## config.mk

```make
export PLATFORM = ihp-sg13g2
export DESIGN_NAME = wb_stage
export DESIGN_NICKNAME = d
export VERILOG_FILES = /design/src/rtl/wb_stage.sv
export SDC_FILE = /design/constraint.sdc
export NUM_CORES = 1
export LEC_CHECK = 0
export BUFFER_PORTS_ARGS = -buffer_cell sg13g2_buf_2
export CORE_MARGIN = 20
export CORE_UTILIZATION = 40
export DETAILED_ROUTE_END_ITERATION = 8
export GPL_TIMING_DRIVEN = 0
export PLACE_DENSITY = 0.76
export SLEW_MARGIN = 20
export SYNTH_ARGS = -nofsm -noshare
export SYNTH_HDL_FRONTEND = slang
export SYNTH_SLANG_ARGS = --single-unit
```

## constraint.sdc

```tcl
create_clock -name clk -period 1.4 [get_ports clk]
set_input_delay 0.07 -clock clk [delete_from_list [all_inputs] [get_ports clk]]
set_output_delay 0.07 -clock clk [all_outputs]
set_load 0.01 [all_outputs]
```

## src/rtl/wb_stage.sv

```systemverilog
// Writeback stage: retires ALU results directly and aligns/extends load data before the register-file write.
// Optional retired-instruction counter enabled by defining WB_INSTRET_EN.
module wb_stage #(
    parameter int XLEN = 32
) (
    input  logic            clk,
    input  logic            rst,
    input  logic            in_valid,
    output logic            in_ready,
    input  logic [4:0]      in_rd,
    input  logic [XLEN-1:0] in_result,
    input  logic            in_is_load,
    input  logic [2:0]      in_funct3,
    input  logic [1:0]      in_addr_lo,
    input  logic            mem_rvalid,
    input  logic [XLEN-1:0] mem_rdata,
    output logic            write_en,
    output logic [4:0]      rd,
    output logic [XLEN-1:0] rd_val,
    output logic            ld_err
`ifdef WB_INSTRET_EN
    ,
    output logic [63:0]     instret
`endif
);

    typedef enum logic {IDLE, WAIT_LD} state_t;

    state_t          state_q, state_d;
    logic [4:0]      ld_rd_q, ld_rd_d;
    logic [2:0]      ld_f3_q, ld_f3_d;
    logic [1:0]      ld_off_q, ld_off_d;
    logic            write_en_q, write_en_d;
    logic [4:0]      rd_q, rd_d;
    logic [XLEN-1:0] rd_val_q, rd_val_d;
    logic            ld_err_q, ld_err_d;
    logic            retire;

    logic [7:0]      ld_byte;
    logic [15:0]     ld_half;
    logic            ld_legal;
    logic [XLEN-1:0] ld_data;

    assign in_ready = (state_q == IDLE);

    // Load response alignment; legality depends on width and captured offset.
    always_comb begin
        ld_byte  = mem_rdata[{ld_off_q, 3'b000} +: 8];
        ld_half  = mem_rdata[{ld_off_q[1], 4'b0000} +: 16];
        ld_legal = 1'b0;
        ld_data  = '0;
        case (ld_f3_q)
            3'b000: begin ld_legal = 1'b1;          ld_data = {{24{ld_byte[7]}}, ld_byte}; end
            3'b100: begin ld_legal = 1'b1;          ld_data = {24'h0, ld_byte}; end
            3'b001: begin ld_legal = ~ld_off_q[0];  ld_data = {{16{ld_half[15]}}, ld_half}; end
            3'b101: begin ld_legal = ~ld_off_q[0];  ld_data = {16'h0, ld_half}; end
            3'b010: begin ld_legal = (ld_off_q == 2'b00); ld_data = mem_rdata; end
            default: begin ld_legal = 1'b0;         ld_data = '0; end
        endcase
    end

    always_comb begin
        state_d    = state_q;
        ld_rd_d    = ld_rd_q;
        ld_f3_d    = ld_f3_q;
        ld_off_d   = ld_off_q;
        write_en_d = 1'b0;
        rd_d       = rd_q;
        rd_val_d   = rd_val_q;
        ld_err_d   = 1'b0;
        retire     = 1'b0;
        case (state_q)
            IDLE: begin
                if (in_valid) begin
                    if (in_is_load) begin
                        ld_rd_d  = in_rd;
                        ld_f3_d  = in_funct3;
                        ld_off_d = in_addr_lo;
                        state_d  = WAIT_LD;
                    end else begin
                        write_en_d = (in_rd != 5'd0);
                        rd_d       = in_rd;
                        rd_val_d   = in_result;
                        retire     = 1'b1;
                    end
                end
            end
            WAIT_LD: begin
                if (mem_rvalid) begin
                    retire  = 1'b1;
                    state_d = IDLE;
                    if (ld_legal) begin
                        write_en_d = (ld_rd_q != 5'd0);
                        rd_d       = ld_rd_q;
                        rd_val_d   = ld_data;
                    end else begin
                        ld_err_d = 1'b1;
                    end
                end
            end
            default: state_d = IDLE;
        endcase
    end

    always_ff @(posedge clk or negedge rst) begin
        if (!rst) begin
            state_q    <= IDLE;
            ld_rd_q    <= '0;
            ld_f3_q    <= '0;
            ld_off_q   <= '0;
            write_en_q <= 1'b0;
            rd_q       <= '0;
            rd_val_q   <= '0;
            ld_err_q   <= 1'b0;
        end else begin
            state_q    <= state_d;
            ld_rd_q    <= ld_rd_d;
            ld_f3_q    <= ld_f3_d;
            ld_off_q   <= ld_off_d;
            write_en_q <= write_en_d;
            rd_q       <= rd_d;
            rd_val_q   <= rd_val_d;
            ld_err_q   <= ld_err_d;
        end
    end

    assign write_en = write_en_q;
    assign rd       = rd_q;
    assign rd_val   = rd_val_q;
    assign ld_err   = ld_err_q;

`ifdef WB_INSTRET_EN
    logic [63:0] instret_q, instret_d;

    always_comb begin
        instret_d = instret_q + {63'd0, retire};
    end

    always_ff @(posedge clk or negedge rst) begin
        if (!rst) instret_q <= '0;
        else      instret_q <= instret_d;
    end

    assign instret = instret_q;
`else
    logic unused_retire;
    assign unused_retire = retire;
`endif

endmodule

```

# Word-level counts from Yosys, hierarchy flattened
# Cells that the tools add are included.
# totals
reg_bits	50
latchBits	0
ram_bits	0
romBits	0
word_cells	52
memories	0
# classes
n_addsub	0
mul	0
n_div	0
n_lt_le_gt_ge	0
n_eq_ne	8
n_shift	2
muxes	24
n_bitwise	2
n_reduce_logical	8
# ops
op	count
$pmux 32 s5	1
$mux 32	4
$pmux 32 s2	1
$shiftx 32x6->16	1
$shiftx 32x6->8	1
$mux 5	4
$mux 1	10
$pmux 5 s2	1
$reduce_bool 5->1	2
$eq 3x3->1 const B	2
$ne 2x2->1 const B	3
$pmux 1 s2	2
$reduce_and 4->1	1
$reduce_or 2->1	2
$eq 3x1->1 const B	1
$eq 3x2->1 const B	1
$logic_not 3->1	1
$pmux 1 s3	1
$reduce_and 3->1	1
$logic_not 2->1	1
$ne 2x1->1 const B	1
$not 1->1	2

# Logic depth before layout (Yosys ltp)
# Gate-level depths: netlist of the first run.
# depth
ltp_word	6
mapped_depth	7
ltp_nobuf	5

# Worst setup path before layout of the first run
# Ideal clock, no wire load.
# synth_path
kind	reg2reg
from	register ld_off_q[1]
to	register rd_val_q[29] (netlist: rd_val[29])
setup_time_ps	119
arrival_time_ps	962
required_ps	1281
setup_slack_ps	319
stages_incl_launch_ff	7
path_buffers	1
cell_sequence	dfrbpq_1 > mux2_2 > mux2_1 > a21oi_2 > buf_8 > a221oi_1 > a21o_1
# synth_via
elab_chain_cells	5
elab_cells_between_ends	10
cone_classes	1 x eq/ne; 2 x shift; 5 x mux; 2 x reduce/logical
# synth_lines
item	line_no	text
start, declared	32	logic [1:0] ld_off_q, ld_off_d;
start signal, assigned	119	ld_off_q <= ld_off_d;
$shiftx 32x6->16 or $shiftx 32x6->8 (tied branches)	49, 48	
$pmux 32 s5	52	case (ld_f3_q)
$mux 32	92	if (ld_legal) begin
$mux 32	89	if (mem_rvalid) begin
$pmux 32 s2	72	case (state_q)
end signal, assigned	122	rd_val_q <= rd_val_d;
end, declared	35	logic [XLEN-1:0] rd_val_q, rd_val_d;
# Several ways; a longest one is shown, not always the timed one. The select of a mux whose other input is x is not followed.
# A chain may end at the register's enable or synchronous reset.

# Final worst setup path of the first run
# layout_path
from	register ld_f3_q[1]
to	register rd_val_q[26] (netlist: rd_val[26])
# layout_via
elab_chain_cells	5
elab_cells_between_ends	14
cone_classes	5 x eq/ne; 5 x mux; 4 x reduce/logical
# layout_lines
item	line_no	text
start, declared	31	logic [2:0] ld_f3_q, ld_f3_d;
start signal, assigned	118	ld_f3_q <= ld_f3_d;
$eq 3x2->1 (tied with other cells)	52	
$pmux 32 s5 or $reduce_or 2->1 (tied branches)	-	
$mux 32 or $pmux 1 s3 (tied branches)	92, 52	
$mux 32 or $ne 2x1->1 (tied branches)	-	
$pmux 32 s2 or $reduce_and 4->1 (tied branches)	-	
# Several ways; a longest one is shown, not always the timed one. The select of a mux whose other input is x is not followed.

==> results.toml, run 1 <==
[yosys]
synth_seq_cells = 50
synth_top_cells_by_area = "dfrbpq_1, a221oi_1, o21ai_1"
yosysWarnings = 1
yosys.area.top_type = "dfrbpq_1"
synth_cells = 293
seq_area_frac_synth_pct = 49.4
synth_top_area_share_pct = 49.4
syn_area_per_cell_um2 = 16.9
netlist_area_mm2 = 0.00496
syn_nets = 372
ys_types = 26

[die]
dieArea_mm2 = 0.0229
start_util_pct = 42.3
rows = 28
nWellTaps = 0
dieWidth_um = 151
num_io_pins = 119
die_h_um = 151
fp.coreArea_mm2 = 0.0117

[power_and_ir_drop]
power_frac_comb_pct = 27.8
finalPower_mw = 4.43
seqPwrFrac_pct = 59.2
p_switching_mw = 1.12
netSwitchingFraction_pct = 25.3
p_leak_nw = 364
powerDensity_mw_per_mm2 = 681
ir_drop_mv = 8.60
internal_power_mw = 3.31
clkPwrFrac_pct = 13.0

[place]
hpwl_mm = 12.1
place.gp.congestion = 0.562
post_dp_cell_area_mm2 = 0.00623
io_buffers = 118

[grt]
grt_usage_pct = 8.39
antenna_found_initial = 0
grt_overflow_total = 0
grt_pass1_vias = 2940
grt_pass1_wl_mm = 21.1
grt_max_degree = 9

[timing]
fin_crit_ns = 1.34
slew_viol_final = 0
holdWs_ns = 0.0218
clock_skew_ns = 0.00378
drv_fanout = 0
final_hold_viol_count = 0
rsz0062_at_grt = "no"
post-route-period-util_pct = 95.5
max-slew-margin-rel_pct = 81.9
setup_viol = 0
fmax_ghz = 0.748
tightest_slew_ns = 0.453

[clock_tree]
cts_tree = "done"
ctsLongestPathBuffers = 2
clkLatencyLatePin_ns = 0.23
path_clk_slew_ns = 0.05
cts_root_buf = "buf_4"
h-tree-depth = 3
cts.sinks = 50
numCtsBuffers = 9

[critical_path]
cp.arrival_ns = 1.46
critical-path-top-delay-family = "buffers and inverters"
crit_buf_inv = 5
cp-end-kind = "flip-flop"
cp_common_cell = "buf_4"
cpPeakStageDelay_ns = 0.19
crit_path_start_kind = "flip-flop"
cp_slowest_cell = "buf_1"
crit_fanout = 8
critical_path_class = "reg2reg"
path_cells = "buf_4 > buf_4 > a21o_1 > a21oi_2 > nor2_2 > buf_8 > buf_4 > buf_1 > a21o_1"
worstPathRequired_ns = 1.52

[finish]
fin_area_mm2 = 0.00651
final_nets = 532
area_growth_pct = 31.3
postLayoutCoreUtil_pct = 55.5
layout-drive-gt1-share_pct = 33.5
antenna_cells = 0

[route]
drtPass1Iterations = 4
num_vias = 2849
wl_mm = 14.5
drtIter0Drc = 205
ant_nets = 0
wl_per_cell_um = 31.7
drc = 0
viasPerCell = 6.23

[run]
cap_violations = 0

[status]
status = "completed"

[hold_path]
hp-class = "in2reg"
[cell families (layout without fill, tap and decap cells)]
kind of cell           Yosys count  after routing  share of synthesized area, %
AOI/OAI and AO/OA              111            111                          25.4
and+or+nand+nor                 75             75                          12.7
DFF                             50             50                          49.4
buffers and inverters           43            207                          7.43
muxes                           14             14                          5.16
[stage by stage]
step / setup WS [ns] / std cells / setup TNS, ns
floorplan: 0.319 / 293 / 0
global placement: 0.176 / 411 / 0
detailed placement: -0.194 / 438 / -2.11
CTS: 0.0194 / 455 / 0
global route: 0.00127 / 457 / 0
finish: 0.0626 / 457 / 0
[synthesized netlist by cell type]
library cell,count
buf_4,4
buf_1,14
nor2_2,2
nor2_1,3
buf_8,3
inv_1,17
a21oi_1,21
o21ai_1,38
a221oi_1,32
and2_1,14
inv_4,1
mux2_1,13
nand3_1,2
mux2_2,1
a21oi_2,2
nand2_1,41
nor3_1,2
and4_1,1
a21o_1,18
dfrbpq_1,50
or2_1,2
nor2b_1,4
inv_2,1
nand4_1,1
or4_1,3
buf_2,3
[placed cells by master (no fill, tap or decap)]
| cell type | n |
|---|---|
| buf_8 | 5 |
| mux2_1 | 13 |
| inv_1 | 23 |
| buf_2 | 122 |
| and2_1 | 14 |
| mux2_2 | 1 |
| nand3_1 | 2 |
| a21oi_1 | 21 |
| a21oi_2 | 2 |
| or2_1 | 2 |
| nor2b_1 | 3 |
| or4_1 | 3 |
| buf_4 | 18 |
| dfrbpq_1 | 50 |
| buf_1 | 35 |
| inv_2 | 1 |
| nor2_1 | 3 |
| and4_1 | 1 |
| a221oi_1 | 32 |
| nand2_1 | 41 |
| nor2_2 | 2 |
| nand4_1 | 1 |
| nor2b_2 | 1 |
| nor3_1 | 2 |
| inv_4 | 1 |
| dlygate4sd3_1 | 2 |
| a21o_1 | 18 |
| o21ai_1 | 38 |
[cell type report]
cell class / count / area, µm²
Multi-Input combinational cell: 200 / 2140
Buffer: 24 / 278
Fill cell: 667 / 5230
Timing Repair Buffer: 149 / 1360
Clock buffer: 9 / 131
Sequential cell: 50 / 2450
Clock inverter: 6 / 32.7
Inverter: 19 / 111
[sequential cells by signal, indices dropped and copies added (netlist names)]
register and count:
rd_val 32, ld_rd_q 5, rd 5, ld_f3_q 3, ld_off_q 2, ld_err 1, state_q 1, write_en 1
[what timing repair did]
action | 4_1_cts | 5_1_grt
setup endpoints to repair | 20 | 17
setup buffers | 1 | 1
pin swaps | 2 | 1
endpoints found under the hold margin | 2 | 1
hold buffers | 1 | 1
gates resized for setup | 7 | 10
[worst paths after layout]
path	slack, ns	from	endpoint	cells after the start
max	0.06	ld_f3_q[1]	rd_val[26]	9
min	0.02	in_addr_lo[0]	ld_off_q[0]	2
max reg2reg	0.06	ld_f3_q[1]	rd_val[26]	9
min reg2reg	0.28	rd_val[5]	rd_val[5]	2
max in group asynchronous	0.65	rst	ld_rd_q[2]	4
min in group asynchronous	0.19	rst	rd_val[14]	2
[power groups by stage]
stage               Clock, mW  Combinational, mW  Sequential (mW)
CTS                     0.586               1.22             2.62
finish                  0.577               1.23             2.63
floorplan                   0              0.540             2.69
global placement            0               1.13             2.63
global route            0.631               1.34             2.65
detailed placement          0               1.20             2.64
[routing by layer]
layer	wire length, µm	GRT usage, %
Metal2	7480	22.4
Metal3	6230	12.2
Metal4	772	0.197
Metal5	0	0
(Power assumes the default switching activity.)
==> inputs of run 2 (changes only) <==
- CORE_UTILIZATION: 40 -> 50
- PLACE_DENSITY: 0.76 -> 0.93
==> run 2 against run 1 <==
Effect of this change:
- count of clock-buffer cells in the layout unchanged
- clock power about the same
- final cell count is 0.22% lower
- final area decreased by 0.31%
- register-to-register slack got worse by 0.02 ns
- flip-flop and latch count unchanged
- utilization grew 14 points
- sequential share of layout area increased by 0.12 points
- worst hold slack better by 0.0044 ns
- power is essentially flat
- sequential power barely moved
==> results.toml, run 2 (same netlist as run 1, synthesis figures left out) <==
[timing]
drv_fanout = 0
fin_ws_ns = 0.0442
fmax_ghz = 0.738
holdWs_ns = 0.0262
rsz0062_at_grt = "no"
tightest_slew_ns = 0.414
fin_setup_tns_ns = 0
clock_skew_ns = 0.00790
setup_viol = 0
post-route-period-util_pct = 96.8
final_hold_viol_count = 0
max-slew-margin-rel_pct = 83.5
fin_crit_ns = 1.36
slew_viol_final = 0

[clock_tree]
cts_tree = "done"
h-tree-depth = 3
path_clk_slew_ns = 0.05
numCtsBuffers = 9
ctsLongestPathBuffers = 2
clkLatencyLatePin_ns = 0.24
cts_root_buf = "buf_4"
cts.sinks = 50

[critical_path]
worstPathRequired_ns = 1.52
crit_fanout = 8
rr_endpoint = "rd_val[23]"
rrSetupSlack_ns = 0.04
cp-end-kind = "flip-flop"
cp.arrival_ns = 1.47
r2r_start = "ld_f3_q[1]"
r2r.worst_path.cells = 10
critical_path_class = "reg2reg"
crit_path_start_kind = "flip-flop"

[finish]
layout-drive-gt1-share_pct = 33.3
antenna_cells = 0
fillCellCount = 455
layout_commonest_cell = "buf_2"
largest_reg_flops = 32
area_growth_pct = 30.9
final_cells = 456
regArea_mm2 = 0.00245
multi_input_area_mm2 = 0.00214
postLayoutCoreUtil_pct = 69.1
layout_common_cells = "buf_2, dfrbpq_1, nand2_1, o21ai_1, buf_1"
final_nets = 531
fin_area_mm2 = 0.00649

[die]
die_h_um = 140
dieArea_mm2 = 0.0195
rows = 25
fp.coreArea_mm2 = 0.00939
start_util_pct = 52.8
dieWidth_um = 140
num_io_pins = 119
nWellTaps = 0

[grt]
grt_pass1_wl_mm = 20.6
grt_overflow_total = 0
grt_max_degree = 9
grt_pass1_vias = 2892
antenna_found_initial = 0
grt_usage_pct = 9.69

[route]
ant_nets = 0
drc = 0
metal2_length_mm = 7.50
num_vias = 2930
route.metal4.wl_um = 733
drtPass1Iterations = 4
drtIter0Drc = 227
viasPerCell = 6.43
wl_mm = 14.2
wl_metal3_mm = 5.84
wl_per_cell_um = 31.1

[hold_path]
hp-class = "in2reg"
min_from = "in_addr_lo[0]"
hold_end = "ld_off_q[0]"
hold-path-cell-count = 2

[power_and_ir_drop]
powerDensity_mw_per_mm2 = 683
ir_drop_mv = 9.00
p_leak_nw = 224
finalPower_mw = 4.43

[status]
status = "completed"

[place]
place.gp.congestion = 0.570
hpwl_mm = 11.8
dpl_worst_slack_ns = -0.241
dp.cells = 438
io_buffers = 118
post_dp_cell_area_mm2 = 0.00623

[run]
cap_violations = 0
[run 2: cell count changes in the layout (fill, tap and decap cells not counted)]
cell / previous run / this run
dlygate4sd3_1: 2 / 1
nor2b_1: 3 / 4
nor2b_2: 1 / 0
[run 2: critical path: stages (launching register included)]
cell and delay (ns):
dfrbpq_1 0.18, buf_4 0.08, buf_4 0.11, and2_1 0.11, buf_2 0.10, buf_4 0.12, buf_2 0.11, buf_8 0.09
nand2_1 0.05, a221oi_1 0.18, a21o_1 0.12
[run 2: how the worst max path moves through the flow]
stage / from / endpoint / slack (ns) / depth (start not counted)
after floorplan: ld_off_q[1] / rd_val[29] / 0.32 / 6
after detailed placement: ld_f3_q[1] / rd_val[26] / -0.24 / 10
after CTS: ld_f3_q[1] / rd_val[23] / 0.003 / 10
after global routing: ld_f3_q[1] / rd_val[28] / 0.0002 / 10
final: ld_f3_q[1] / rd_val[23] / 0.04 / 10
after global placement: ld_off_q[1] / rd_val[23] / 0.20 / 6
[run 2: layout make-up]
type	count	share of cell area (%)
Inverter	19	1.71
Sequential cell	50	37.7
Multi-Input combinational cell	200	33.0
Clock buffer	9	2.01
Buffer	24	4.19
Timing Repair Buffer	148	20.9
Clock inverter	6	0.503
[run 2: per-layer routing]
layer	track usage, %	vias up	part of all wire, %
Metal1	-	1425	-
Metal2	25.7	1331	53
Metal3	14.4	164	41
Metal4	0.144	10	5.2
Metal5	0	-	0.72
[run 2: report_power, final]
group          internal, mW  total [mW]  switching (mW)
combinational         0.587        1.23           0.644
sequential             2.47        2.63           0.155
clock                 0.250       0.578           0.328
total                  3.31        4.43            1.13
[run 2: what timing repair did]
action,in CTS,in global routing
hold endpoints to repair,1,0
endpoints found under the setup margin,23,16
setup buffers,1,1
gates resized for setup,7,9
pin swaps,2,3
hold buffers,1,0
==> inputs of run 3 (changes only) <==
--- a/config.mk
+++ b/config.mk
@@ -13,2 +13,3 @@
 export PLACE_DENSITY = 0.93
+export SETUP_SLACK_MARGIN = 0.4
 export SLEW_MARGIN = 20
==> constraint.sdc (replaced) <==
create_clock -name clk -period 1.4 [get_ports clk]
set_input_delay 0.35 -clock clk [delete_from_list [all_inputs] [get_ports clk]]
set_output_delay 0.35 -clock clk [all_outputs]
set_load 0.01 [all_outputs]
==> run 3 against run 2 <==
Effect of this change:
- register-to-register slack better by 0.05 ns
- first-iteration DRC count up 45%
- final area up 20%
- setup slack better by 0.051 ns
- clock power grew 5.5%
- power increased by 14%
- sequential power hardly changed
- die area is the same
- utilization grew 14 points
- count of clock-buffer cells in the layout unchanged
==> results.toml, run 3 (same netlist as run 1, synthesis figures left out) <==
[clock_tree]
path_clk_slew_ns = 0.06
cts_tree = "done"
cts_root_buf = "buf_4"
cts.sinks = 50
clkLatencyLatePin_ns = 0.25
cts_hold_buf = 0
ctsLongestPathBuffers = 2
h-tree-depth = 3
numCtsBuffers = 9

[timing]
clock_skew_ns = 0.0138
fin_crit_ns = 1.31
setup_viol = 0
fin_ws_ns = 0.0949
drv_fanout = 0
rsz0062_at_grt = "yes"
fmax_ghz = 0.766
tightest_slew_ns = 0.259
slew_viol_final = 0
max-slew-margin-rel_pct = 89.7
final_hold_viol_count = 0
post-route-period-util_pct = 93.2

[route]
wl_mm = 17.3
ant_nets = 0
wl_per_cell_um = 34.8
drc = 0
drtPass1Iterations = 4
viasPerCell = 6.78
drtIter0Drc = 330
num_vias = 3375

[grt]
grt_pass1_wl_mm = 23.0
grt_overflow_total = 0
antenna_found_initial = 0
grt_pass1_vias = 3180
grt_usage_pct = 10.8
grtUsagemetal3_pct = 15.9
gr-max-usage-layer = "Metal2"
grt_max_degree = 9
use_metal4_pct = 0.935
metal2_usage_pct = 28.2

[critical_path]
cp_slowest_cell = "a221oi_1"
critical_path_class = "reg2reg"
worstPathRequired_ns = 1.53
cp_common_cell = "buf_8"
path_cells = "buf_8 > buf_8 > buf_2 > nor2_2 > a21oi_2 > buf_8 > buf_16 > a221oi_1 > a21o_1"
cp-end-kind = "flip-flop"
rrSetupSlack_ns = 0.09
critical-path-top-delay-family = "compound AO/OA/AOI/OAI gates"
cpPeakStageDelay_ns = 0.21
cp.arrival_ns = 1.43
crit_path_start_kind = "flip-flop"
crit_fanout = 6
crit_buf_inv = 5

[finish]
layout_commonest_cell = "buf_2"
layout_common_cells = "buf_2, dfrbpq_1, buf_1, o21ai_1, a221oi_1"
final_nets = 573
fin_area_mm2 = 0.00778
area_growth_pct = 56.9
largest_reg_flops = 32
antenna_cells = 0
layout-drive-gt1-share_pct = 43.2

[die]
die_h_um = 140
nWellTaps = 0
num_io_pins = 119
fp.coreArea_mm2 = 0.00939
dieWidth_um = 140
start_util_pct = 52.8
rows = 25
dieArea_mm2 = 0.0195

[power_and_ir_drop]
powerDensity_mw_per_mm2 = 650
p_leak_nw = 190
ir_drop_mv = 10.3

[place]
io_buffers = 118
hpwl_mm = 11.6
post_dp_cell_area_mm2 = 0.00627
dpl_worst_slack_ns = -0.233
place.gp.congestion = 0.581

[status]
status = "completed"

[hold_path]
hp-class = "in2reg"

[run]
cap_violations = 0
[run 3: worst reg2reg max path: stages (launching register included)]
cell and delay, ns:
dfrbpq_2 0.20, buf_8 0.08, buf_8 0.07, buf_2 0.11
nor2_2 0.08, a21oi_2 0.11, buf_8 0.11, buf_16 0.07
a221oi_1 0.21, a21o_1 0.14
[run 3: stage by stage]
step                power [mW]  instances  util (%)  TNS, ns  hold slack (ns)
floorplan                 3.24        293         -        0            0.287
global placement          3.75        411      64.6        0            0.270
detailed placement        3.85        438      66.7    -3.32            0.277
CTS                       4.75        483      77.7        0            0.254
global route              5.24        498      82.9        0            0.260
finish                    5.06        498      82.9        0            0.273
[run 3: what timing repair did]
action	CTS	global route
pin swaps	20	23
resized for setup	88	40
setup endpoints to repair	62	48
setup buffers	30	15
[run 3: cell type report]
type                            instances  area (µm²)
Buffer                                 24         553
Clock buffer                            9         131
Clock inverter                          6        32.7
Fill cell                             309        1610
Inverter                               19         120
Multi-Input combinational cell        200        2220
Sequential cell                        50        2460
Timing Repair Buffer                  190        2260
[run 3: path summary, 6_finish.rpt]
path | end | from | cells past startpoint
worst min register to register | rd[2] | rd[2] | 2
max in group asynchronous | rd_val[18] | rst | 4
min in group asynchronous | write_en | rst | 2
worst max register to register | rd_val[19] | ld_f3_q[1] | 9
worst min-delay path | state_q | mem_rvalid | 2
worst max-delay path | rd_val[19] | ld_f3_q[1] | 9
[run 3: per-layer routing]
layer	wire, µm	up-vias
Metal1	-	1506
Metal2	8540	1580
Metal3	7050	273
Metal4	1680	16
Metal5	60	-
[run 3: where the power goes]
part           internal, mW  switching (mW)
combinational         0.984           0.812
clock                 0.251           0.359
sequential             2.48           0.173
total                  3.71            1.34
